==> config.mk <==
export PLATFORM = ihp-sg13g2
export DESIGN_NAME = cp0_regs
export DESIGN_NICKNAME = d
export VERILOG_FILES = /design/src/rtl/cp0_pkg.sv /design/src/rtl/cp0_timer.sv /design/src/rtl/cp0_regs.sv
export SDC_FILE = /design/constraint.sdc
export NUM_CORES = 1
export LEC_CHECK = 0
export ABC_AREA = 0
export BUFFER_PORTS_ARGS = -buffer_cell sg13g2_buf_2
export CAP_MARGIN = 10
export CORE_MARGIN = 24
export CORE_UTILIZATION = 52
export DETAILED_ROUTE_END_ITERATION = 8
export GPL_TIMING_DRIVEN = 0
export HOLD_SLACK_MARGIN = 0.03
export PLACE_DENSITY_LB_ADDON = 0.05
export SYNTH_ARGS = -nofsm -noshare
export SYNTH_HDL_FRONTEND = slang
export SYNTH_SLANG_ARGS = --single-unit
==> constraint.sdc <==
create_clock -name clk -period 2.43 [get_ports clk]
set_input_delay 0.3645 -clock clk [delete_from_list [all_inputs] [get_ports clk]]
set_output_delay 0.3645 -clock clk [all_outputs]
set_load 0.005 [all_outputs]
==> src/rtl/cp0_pkg.sv <==
// cp0_pkg: shared constants for the CP0 register block.
//   - CP0 register indices used by mfc0/mtc0 address decode
//   - ExcCode values the controller drives on the cause input
//   - Status and Cause bit positions
package cp0_pkg;

   localparam logic [4:0] CP0_COUNT   = 5'd9;
   localparam logic [4:0] CP0_COMPARE = 5'd11;
   localparam logic [4:0] CP0_STATUS  = 5'd12;
   localparam logic [4:0] CP0_CAUSE   = 5'd13;
   localparam logic [4:0] CP0_EPC     = 5'd14;

   localparam logic [4:0] EXC_SYSCALL = 5'd8;
   localparam logic [4:0] EXC_BREAK   = 5'd9;
   localparam logic [4:0] EXC_TEQ     = 5'd13;

   localparam int STATUS_IE  = 0;
   localparam int STATUS_EXL = 1;
   localparam int STATUS_IM7 = 15;
   localparam int CAUSE_IP7  = 15;

endpackage

==> src/rtl/cp0_timer.sv <==
// cp0_timer: Count/Compare timer pair for CP0 (built only with CP0_TIMER_EN).
// Ports:
//   clk, reset (async, active-low)
//   wr_count, wr_compare : mtc0 write enables for Count / Compare
//   wdata                : mtc0 write data
//   count, compare       : current register values
//   match                : Count == Compare with a non-zero Compare
module cp0_timer (
   input  logic        clk,
   input  logic        reset,
   input  logic        wr_count,
   input  logic        wr_compare,
   input  logic [31:0] wdata,
   output logic [31:0] count,
   output logic [31:0] compare,
   output logic        match
);

   always_ff @(posedge clk or negedge reset) begin
      if (!reset) begin
         count   <= '0;
         compare <= '0;
      end else begin
         // A Count write replaces the increment for that cycle; natural wrap.
         count <= wr_count ? wdata : count + 32'd1;
         if (wr_compare)
            compare <= wdata;
      end
   end

   // Compare == 0 is the "timer disarmed" value.
   assign match = (count == compare) && (compare != '0);

endmodule

==> src/rtl/cp0_regs.sv <==
// cp0_regs: Coprocessor-0 register file (Status, Cause, EPC, optional
// Count/Compare) with exception-entry and eret updates.
// Optional feature macro: CP0_TIMER_EN (Count/Compare, IP7, timer_irq).
// Ports:
//   clk, reset (async, active-low)
//   mfc0, rd -> rdata      : combinational register read (0 when mfc0 low)
//   mtc0, rd, wdata        : register write
//   exception, pc, cause   : exception entry (EPC, Cause.ExcCode, Status push)
//   eret                   : exception return (Status pop)
//   status                 : current Status
//   exc_addr               : EPC during eret, otherwise EXC_VECTOR
//   timer_irq              : IP7 gated by IM7, IE and not EXL
module cp0_regs
   import cp0_pkg::*;
#(
   parameter logic [31:0] EXC_VECTOR   = 32'h0040_0004,
   parameter logic [31:0] STATUS_RESET = 32'h0000_0000
) (
   input  logic        clk,
   input  logic        reset,
   input  logic        mfc0,
   input  logic        mtc0,
   input  logic [31:0] pc,
   input  logic [4:0]  rd,
   input  logic [31:0] wdata,
   input  logic        exception,
   input  logic        eret,
   input  logic [4:0]  cause,
   output logic [31:0] rdata,
   output logic [31:0] status,
   output logic [31:0] exc_addr,
   output logic        timer_irq
);

   logic [31:0] status_q;
   logic [31:0] cause_q;
   logic [31:0] cause_next;
   logic [31:0] epc_q;
   logic [31:0] count_val;
   logic [31:0] compare_val;
   logic        ip7_set;
   logic        ip7_clr;

   logic wr_status, wr_cause, wr_epc;
   assign wr_status = mtc0 && (rd == CP0_STATUS);
   assign wr_cause  = mtc0 && (rd == CP0_CAUSE);
   assign wr_epc    = mtc0 && (rd == CP0_EPC);

`ifdef CP0_TIMER_EN
   localparam bit TIMER_EN = 1'b1;
   logic wr_count, wr_compare, timer_match;
   assign wr_count   = mtc0 && (rd == CP0_COUNT);
   assign wr_compare = mtc0 && (rd == CP0_COMPARE);

   cp0_timer u_timer (
      .clk        (clk),
      .reset      (reset),
      .wr_count   (wr_count),
      .wr_compare (wr_compare),
      .wdata      (wdata),
      .count      (count_val),
      .compare    (compare_val),
      .match      (timer_match)
   );

   assign ip7_set   = timer_match;
   assign ip7_clr   = wr_compare;
   assign timer_irq = cause_q[CAUSE_IP7] & status_q[STATUS_IM7] &
                      status_q[STATUS_IE] & ~status_q[STATUS_EXL];
`else
   localparam bit TIMER_EN = 1'b0;
   assign count_val   = '0;
   assign compare_val = '0;
   assign ip7_set     = 1'b0;
   assign ip7_clr     = 1'b0;
   assign timer_irq   = 1'b0;
`endif

   // Exception owns Cause for the edge, so an mtc0 to Cause is dropped then.
   // IP7 is handled after the software write: a match sets it, and a
   // Compare write clears it even if a match lands on the same edge.
   always_comb begin
      cause_next = cause_q;
      if (exception)
         cause_next[6:2] = cause;
      else if (wr_cause)
         cause_next = wdata;
      if (ip7_set)
         cause_next[CAUSE_IP7] = 1'b1;
      if (ip7_clr)
         cause_next[CAUSE_IP7] = 1'b0;
      if (!TIMER_EN)
         cause_next[CAUSE_IP7] = 1'b0;
   end

   always_ff @(posedge clk or negedge reset) begin
      if (!reset) begin
         status_q <= STATUS_RESET;
         cause_q  <= '0;
         epc_q    <= '0;
      end else begin
         cause_q <= cause_next;
         if (exception) begin
            epc_q    <= pc;
            status_q <= status_q << 5;
         end else begin
            if (eret)
               status_q <= status_q >> 5;
            else if (wr_status)
               status_q <= wdata;
            if (wr_epc)
               epc_q <= wdata;
         end
      end
   end

   always_comb begin
      rdata = '0;
      if (mfc0) begin
         case (rd)
            CP0_COUNT:   rdata = count_val;
            CP0_COMPARE: rdata = compare_val;
            CP0_STATUS:  rdata = status_q;
            CP0_CAUSE:   rdata = cause_q;
            CP0_EPC:     rdata = epc_q;
            default:     rdata = '0;
         endcase
      end
   end

   // eret has the final say on exc_addr even if exception is also high.
   assign exc_addr = eret ? epc_q : EXC_VECTOR;
   assign status   = status_q;

endmodule

---- After elaboration in Yosys (flattened, before gate mapping) ----
Index checks and enable logic that the tools add are counted.
word-level totals
  flip-flop bits (word level) ............. 95
  bits in latches ......................... 0
  RAM bits ................................ 0
  memory bits (read-only) ................. 0
  input bits .............................. 80
  output and inout bits ................... 97
  logic and storage cells ................. 25
  memories ................................ 0
cells by class
  $add $sub $neg .......................... 0
  $mul .................................... 0
  div/mod/pow operators ................... 0
  magnitude comparators ................... 0
  equal/unequal tests ..................... 3
  shift-type cells ........................ 0
  multiplexer cells ....................... 10
  bitwise operators ....................... 1
  reduce and logical (&&, ||, !) cells .... 7
operators with widths
  kind                number
  $mux 32             7
  $pmux 32 s3         1
  $eq 5x4->1 const B  3
  $mux 7              1
  $mux 5              1
  $reduce_bool 2->1   2
  $logic_and 1x1->1   3
  $reduce_bool 3->1   1
  $reduce_and 2->1    1
  $not 1->1           1

---- Longest topological paths before layout ----
Gate-level depths: netlist of the first run.
  word-level depth ........................ 5
  gate-level depth with buffers ........... 7
  gate-level depth less buffers ........... 4

---- Least setup slack after synthesis of the first run ----
OpenSTA, ideal clock, no wires.
  kind .................................... in2out
  start ................................... input port rd[0]
  end ..................................... output port rdata[0]
  arrival time ............................ 0.976 ns
  required time ........................... 2.066 ns
  setup slack ............................. 1.090 ns
  stages on the path ...................... 6
  path buffers ............................ 2
  cell sequence ........................... nand3b_1 buf_4 nor4_2 buf_1 nand2_1 o21ai_1
on the way
  longest elaborated chain between the ends .. 3
  elaborated cells between the ends (all ways) .. 5
  those cells by class .................... eq/ne: 3; mux: 2
RTL lines
  what             line             text
  from (decl)      cp0_regs.sv:24   input logic [4:0] rd,
  $eq 5x4->1       cp0_regs.sv:120  case (rd)
  $pmux 32 s3 (*)  cp0_regs.sv:120
  $mux 32 (*)      cp0_regs.sv:119  if (mfc0) begin
  to (decl)        cp0_regs.sv:29   output logic [31:0] rdata,
Mark *: on every way between the ends. The rest lies on a longest branch, timed or not.

---- Worst setup path after layout of the first run ----
  start ................................... input port rd[0]
  end ..................................... output port rdata[14]
Same word-level chain as after synthesis.

==> metrics.log, run 1 <==
INFO  metric worst-setup-path-type = input pin to output pin
INFO  metric design.final.nets = 878
INFO  metric p_per_area = 314 nW/um^2
INFO  metric wl_metal3 = 13100 um
INFO  metric share_seq_of_total_power = 63.6%
INFO  metric synth_largest_type_area_fraction = 47.1%
INFO  metric worst-slew-pin-transition = 447 ps
INFO  metric finalHoldViolations = 0
INFO  metric critical_path.max_fanout = 8
INFO  metric cts.sink_count = 95
INFO  metric reg2reg_depth = 3
INFO  metric setup_violations = 0
INFO  metric synth_cells = 547
INFO  metric timing.slew.headroom = 82.2%
INFO  metric internal_power = 0.00310 W
INFO  metric ctsHtreeMaxLevel = 4
INFO  metric launching_element_type_of_the_critical_path = input pin
INFO  metric worstSetupEndpointType = output pin
INFO  metric areaGrowthSynthToFinish = 24.2%
INFO  metric p_leak = 452 nW
INFO  metric fin_setup_tns = 0 ps
INFO  metric violated_checks = max-fanout violations
INFO  metric cts_resized = 0
INFO  metric initial_utilization = 54.2%
INFO  metric insertion_delay = 340 ps
INFO  metric yosysWarningCount = 1
INFO  metric cts.clk_slew.worst_paths = 40 ps
INFO  metric grtUsageTotal = 11.1%
INFO  metric vdd_ir_drop_max = 3720 uV
INFO  metric instances_no_fill = 797
INFO  metric post_synth_instance_area = 9880 sq um
INFO  metric detail_route.vias_per_cell = 6.44
INFO  metric synthesis.area_per_instance = 18.1 sq um
INFO  metric power.combinational.fraction = 13.3%
INFO  metric synth_ff_type = sg13g2_dfrbpq_1
INFO  metric dr.first_iter.drc_count = 317
INFO  metric place.port_buffers = 171
INFO  metric max_freq = 533 MHz
INFO  metric globalRoute.totalOverflow = 0
INFO  metric fin_total_pwr = 0.00385 W
INFO  metric timing.hold.worst_path_depth = 2
INFO  metric worst_slack = 553 ps
INFO  metric synthMostInstantiatedCell = sg13g2_mux2_1
INFO  metric holdBufCountCts = 0
INFO  metric clock_tree.root_cell = sg13g2_buf_4
INFO  metric synth_fp_nets = 627
INFO  metric place.detailed.instances = 779
INFO  metric synth.ff_latch_count = 95
INFO  metric cts.repair_timing.setup_buffer_count = 0
INFO  metric fp.dieW = 186 um
INFO  metric timing.max_cap.violations = 0
INFO  metric synth_seq_area_share = 47.1%
INFO  metric placement_row_count = 35
INFO  metric post-place-ws = 543 ps
INFO  metric grt_antenna_before_repair = 0
INFO  metric cts-root-to-sink-buffers = 2
INFO  metric first_pass_iters = 4
INFO  metric holdCritPathClass = input pin to flip-flop
INFO  metric metal4_wirelength = 1310 um
INFO  metric antenna_left = 0
INFO  metric grt_first_pass_wirelength = 41700 um
INFO  metric netSwitchingPower = 0.000752 W
INFO  metric grt_start_max_net_pins = 17
INFO  metric avgRoutedWirePerCell = 36.3 um
INFO  metric fanout_violations = 1
INFO  metric antenna_cells = 0
INFO  metric timing.critical_path.arrival = 1510 ps
INFO  metric count_of_different_cell_masters_after_synthesis = 27
INFO  metric detailroute.via_count = 5134
INFO  metric timing_max_transition_violations_final = 0
INFO  metric period_share = 77.2%
INFO  metric rsz0062_at_grt = false
INFO  metric post_route_cells_drive_above_1_share = 27.9%
INFO  metric synth_top_cells_by_count = sg13g2_mux2_1 (98), sg13g2_dfrbpq_1 (95), sg13g2_nor3_1 (73)
INFO  metric grt_pass1_vias = 5395
INFO  metric io-pin-count = 177
INFO  metric clock_tree_from_tritoncts = done
INFO  metric core-area = 18200 sq um
INFO  metric routedLengthmetal2 = 14500 um
INFO  metric clock_skew = 5.28 ps
INFO  metric place.gp.congestion = 0.547
INFO  metric die_height = 186 um
INFO  metric tapCellCount = 0
INFO  metric cts-buffers-inserted = 17
INFO  metric synth_area_leader_cell = sg13g2_dfrbpq_1
INFO  metric status = finished, violations left
INFO  metric crit_required = 2070 ps
INFO  metric clock_power_share = 23.1%
INFO  metric switching_share_of_total_power = 19.5%
INFO  metric synth_top_cells_by_area = sg13g2_dfrbpq_1 (47%), sg13g2_mux2_1 (18%), sg13g2_nor3_1 (6.7%), sg13g2_o21ai_1 (4.9%), sg13g2_a22oi_1 (3.4%)
INFO  metric time_the_final_worst_path_needs_with_i_o_delays_and_setup = 1880 ps
INFO  metric detail_route.drc_violations = 0
INFO  metric detailed_place_hpwl = 23500 um
INFO  metric die_area = 34500 sq um
INFO  metric routed_wirelength = 28900 um
through the flow:
stage | util, % | hold slack, ps | instance area, sq um
after CTS | 67.4 | 191 | 12300
final | 67.4 | 207 | 12300
after detailed placement | 65.2 | 311 | 11900
after global placement | 62.7 | 309 | 11400
after floorplan | - | 300 | 9880
after global routing | 67.4 | 166 | 12300
critical path: stages:
cell             delay [ps]
sg13g2_buf_2             70
sg13g2_nand3b_1         100
sg13g2_buf_4            100
sg13g2_nor4_2           190
sg13g2_buf_1            200
sg13g2_buf_1            220
sg13g2_nand2_1          100
sg13g2_o21ai_1           60
sg13g2_buf_2            110
power groups by stage:
stage / clock (W) / sequential (W) / combinational (W)
final: 0.000890 / 0.00245 / 0.000513
after global routing: 0.000951 / 0.00247 / 0.000560
after CTS: 0.000902 / 0.00245 / 0.000517
after detailed placement: 0 / 0.00247 / 0.000513
after global placement: 0 / 0.00246 / 0.000481
after floorplan: 0 / 0.00241 / 0.000268
final cells by class:
cell class                      instances  area, sq um
Multi-Input combinational cell        393         4580
Timing Repair Buffer                  232         1990
Tie cell                                1         7.26
Buffer                                 55          630
Fill cell                             911         5950
Clock buffer                           17          392
Sequential cell                        95         4650
Inverter                                3         16.3
Clock inverter                          1         5.44
layout by cell type, fill, tap and decap left out, types with 5 or more instances in the layout:
master             n
sg13g2_nand2b_1   25
sg13g2_nor4_2      5
sg13g2_buf_8      28
sg13g2_o21ai_1    53
sg13g2_nor2b_1     8
sg13g2_nor3_1     73
sg13g2_a22oi_1    31
sg13g2_nand2_1    37
sg13g2_dfrbpq_1   95
sg13g2_buf_2     178
sg13g2_buf_1      94
sg13g2_and2_1     30
sg13g2_nand3_1    16
sg13g2_mux2_1     98
per-layer routing:
layer   global-route usage, %  vias to the layer above  share of wire (%)
Metal3                   17.8                      151                 45
Metal2                   26.8                     2445                 50
Metal1                      -                     2532                  -
Metal5                      0                        -              0.045
Metal4                  0.849                        6                4.5
path summary, 6_finish.rpt:
kind | endpoint | slack, ps | start
min | epc_q[0] | 210 | pc[0]
min in group asynchronous | status[0] | 400 | reset
min reg2reg | cause_q[20] | 320 | cause_q[20]
max in group asynchronous | epc_q[11] | 1320 | reset
max | rdata[14] | 550 | rd[0]
max reg2reg | status[14] | 1760 | status[9]
flip-flops by register name, indices dropped and copies added, names as in the netlist:
signal / cells
cause_q: 31
epc_q: 32
status: 32
cells by family after synthesis:
family	Yosys count	share of synthesized area, %
buf+inv	58	6.54
other cells	1	0.0734
compound gates	85	8.36
flops	95	47.1
simple gates	208	19.6
mux	100	18.4
Note: power is estimated with default switching activity, not from simulation.
==> run 2, diff against run 1 <==
--- a/config.mk
+++ b/config.mk
@@ -9,7 +9,7 @@
 export BUFFER_PORTS_ARGS = -buffer_cell sg13g2_buf_2
 export CAP_MARGIN = 10
 export CORE_MARGIN = 24
-export CORE_UTILIZATION = 52
+export CORE_UTILIZATION = 48
 export DETAILED_ROUTE_END_ITERATION = 8
 export GPL_TIMING_DRIVEN = 0
 export HOLD_SLACK_MARGIN = 0.03
==> constraint.sdc (replaced) <==
create_clock -name clk -period 1.62 [get_ports clk]
set_input_delay 0.243 -clock clk [delete_from_list [all_inputs] [get_ports clk]]
set_output_delay 0.243 -clock clk [all_outputs]
set_load 0.005 [all_outputs]
==> metrics.log, run 2 (synthesized netlist as in run 1, its figures left out) <==
INFO  metric place.port_buffers = 171 (unchanged)
INFO  metric fin_hold_ws = 136 ps (was 207 ps)
INFO  metric timing_max_transition_violations_final = 0 (unchanged)
INFO  metric layout.cells.most_common = sg13g2_buf_2 (unchanged)
INFO  metric worst-setup-path-type = input pin to output pin (unchanged)
INFO  metric die_area = 36700 sq um (was 34500 sq um)
INFO  metric clock_tree.root_cell = sg13g2_buf_8 (was sg13g2_buf_4)
INFO  metric layout.filler_cells = 1057 (was 911)
INFO  metric timing.hold.worst_path_depth = 2 (unchanged)
INFO  metric final_core_utilization = 63.3% (was 67.4%)
INFO  metric timing.max_cap.violations = 0 (unchanged)
INFO  metric ctsHtreeMaxLevel = 4 (unchanged)
INFO  metric clock_tree_from_tritoncts = done (unchanged)
INFO  metric place.gp.congestion = 0.548 (was 0.547)
INFO  metric cts.sink_count = 95 (unchanged)
INFO  metric detail_route.drc_violations = 0 (unchanged)
INFO  metric r2r_startpoint = status[12] (was status[9])
INFO  metric die_height = 192 um (was 186 um)
INFO  metric insertion_delay = 300 ps (was 340 ps)
INFO  metric areaGrowthSynthToFinish = 28.1% (was 24.2%)
INFO  metric rsz0062_at_grt = false (unchanged)
INFO  metric design.final.nets = 878 (unchanged)
INFO  metric initial_utilization = 49.4% (was 54.2%)
INFO  metric detailroute.via_count = 5121 (was 5134)
INFO  metric p_per_area = 525 nW/um^2 (was 314 nW/um^2)
INFO  metric core-area = 20000 sq um (was 18200 sq um)
INFO  metric grt_antenna_before_repair = 0 (unchanged)
INFO  metric holdCritPathClass = input pin to flip-flop (unchanged)
INFO  metric antenna_left = 0 (unchanged)
INFO  metric avgRoutedWirePerCell = 37.4 um (was 36.3 um)
INFO  metric max_freq = 659 MHz
INFO  metric globalRoute.totalOverflow = 0 (unchanged)
INFO  metric dr.first_iter.drc_count = 362 (was 317)
INFO  metric launching_element_type_of_the_critical_path = input pin (unchanged)
INFO  metric fp.dieW = 192 um (was 186 um)
INFO  metric placement_row_count = 37 (was 35)
INFO  metric tapCellCount = 0 (unchanged)
INFO  metric placement.cell_area = 11900 sq um (unchanged)
INFO  metric p_leak = 544 nW (was 452 nW)
INFO  metric crit_start = rd[0] (unchanged)
INFO  metric final_cell_mix = sg13g2_buf_2 (192), sg13g2_mux2_1 (98), sg13g2_dfrbpq_1 (95) (was sg13g2_buf_2 (178), sg13g2_mux2_1 (98), sg13g2_dfrbpq_1 (95))
INFO  metric routed_wirelength = 29800 um (was 28900 um)
INFO  metric detail_route.vias_per_cell = 6.43 (was 6.44)
INFO  metric grt_pass1_vias = 5322 (was 5395)
INFO  metric detailed_place_hpwl = 24300 um (was 23500 um)
INFO  metric cts.clk_slew.worst_paths = 30 ps (was 40 ps)
INFO  metric crit_required = 1380 ps (was 2070 ps)
INFO  metric timing.critical_path.arrival = 1270 ps (was 1510 ps)
INFO  metric cts.repair_timing.setup_buffer_count = 0 (unchanged)
INFO  metric first_pass_iters = 5 (was 4)
INFO  metric fin_total_pwr = 0.00665 W (was 0.00385 W)
INFO  metric fanout_violations = 1 (unchanged)
INFO  metric reg2reg_depth = 3 (unchanged)
INFO  metric violated_checks = max-fanout violations (unchanged)
INFO  metric io-pin-count = 177 (unchanged)
INFO  metric period_share = 93.6%
INFO  metric grt_first_pass_wirelength = 42500 um (was 41700 um)
INFO  metric setup_violations = 0 (unchanged)
INFO  metric clock_skew = 4.19 ps (was 5.28 ps)
INFO  metric grtUsageTotal = 10.7% (was 11.1%)
INFO  metric cts-root-to-sink-buffers = 2 (unchanged)
INFO  metric antenna_cells = 0 (unchanged)
INFO  metric cts-buffers-inserted = 17 (unchanged)
INFO  metric worstSetupEndpointType = output pin (unchanged)
INFO  metric timing.slew.headroom = 83.7% (was 82.2%)
INFO  metric status = finished, violations left (unchanged)
INFO  metric vdd_ir_drop_max = 16200 uV (was 3720 uV)
INFO  metric finalInstanceArea = 12700 sq um (was 12300 sq um)
INFO  metric time_the_final_worst_path_needs_with_i_o_delays_and_setup = 1520 ps
INFO  metric post_route_cells_drive_above_1_share = 29.7% (was 27.9%)
INFO  metric grt_start_max_net_pins = 17 (unchanged)
INFO  metric worst-slew-pin-transition = 410 ps (was 447 ps)
INFO  metric hold_start = pc[18] (was pc[0])
INFO  metric critical_path.max_fanout = 8 (unchanged)
INFO  metric finalHoldViolations = 0 (unchanged)
-- run 2: changes by cell type in the layout (fill, tap and decap cells not counted) --
cell           change
sg13g2_buf_16     +16
sg13g2_buf_1      -15
sg13g2_buf_8      -15
sg13g2_buf_2      +14
-- run 2: repair_timing --
action / 4_1_cts / 5_1_grt
setup endpoints to repair: 15 / 49
endpoints found under the hold margin: 0 / 0
gates resized for setup: 4 / 12
hold buffers: 0 / 0
-- run 2: metrics by stage --
stage | worst slack, ps | setup TNS [ps] | cells
6_report | 103 | 0 | 797
3_3_place_gp | -97.3 | -5570 | 718
2_1_floorplan | 428 | 0 | 547
4_1_cts | 8.08 | 0 | 797
3_5_place_dp | -121 | -3430 | 779
5_1_grt | 10.7 | 0 | 797
-- run 2: worst max-delay path, stage by stage --
cell             delay [ps]
sg13g2_buf_2             70
sg13g2_nand3b_1         110
sg13g2_buf_4            100
sg13g2_nor4_2           180
sg13g2_buf_1            170
sg13g2_buf_2            160
sg13g2_nand2_1           80
sg13g2_o21ai_1           50
sg13g2_buf_2            110
-- run 2: final timing paths --
check | endpoint | slack [ps]
max | rdata[25] | 100
min | epc_q[18] | 140
min reg2reg | cause_q[29] | 320
max reg2reg | status[17] | 940
min in group asynchronous | epc_q[31] | 280
max in group asynchronous | epc_q[3] | 770
-- run 2: metal layers --
metal / part of all wire, % / wire (um) / GRT usage, %
Metal4: 3.8 / 1140 / 0.257
Metal2: 49 / 14700 / 25.7
Metal5: 0.0034 / 1 / 0
Metal3: 47 / 13900 / 17.7
-- run 2: final cells by class --
type                    count  area (sq um)  share of cell area (%)
plain buffers              55           633                    5.00
clock buffers              17           749                    5.92
clock inverters             1          5.44                  0.0430
inverters                   3          16.3                   0.129
multi-input cells         393          4580                    36.1
flip-flops and latches     95          4650                    36.7
tie cells                   1          7.26                  0.0573
repair buffers            232          2020                    16.0
-- run 2: power breakdown --
group / switching (W) / internal [W] / total [W]
clock network: 0.000713 / 0.00148 / 0.00219
registers: 0.000196 / 0.00349 / 0.00368
logic: 0.000347 / 0.000429 / 0.000776
total: 0.00126 / 0.00539 / 0.00665
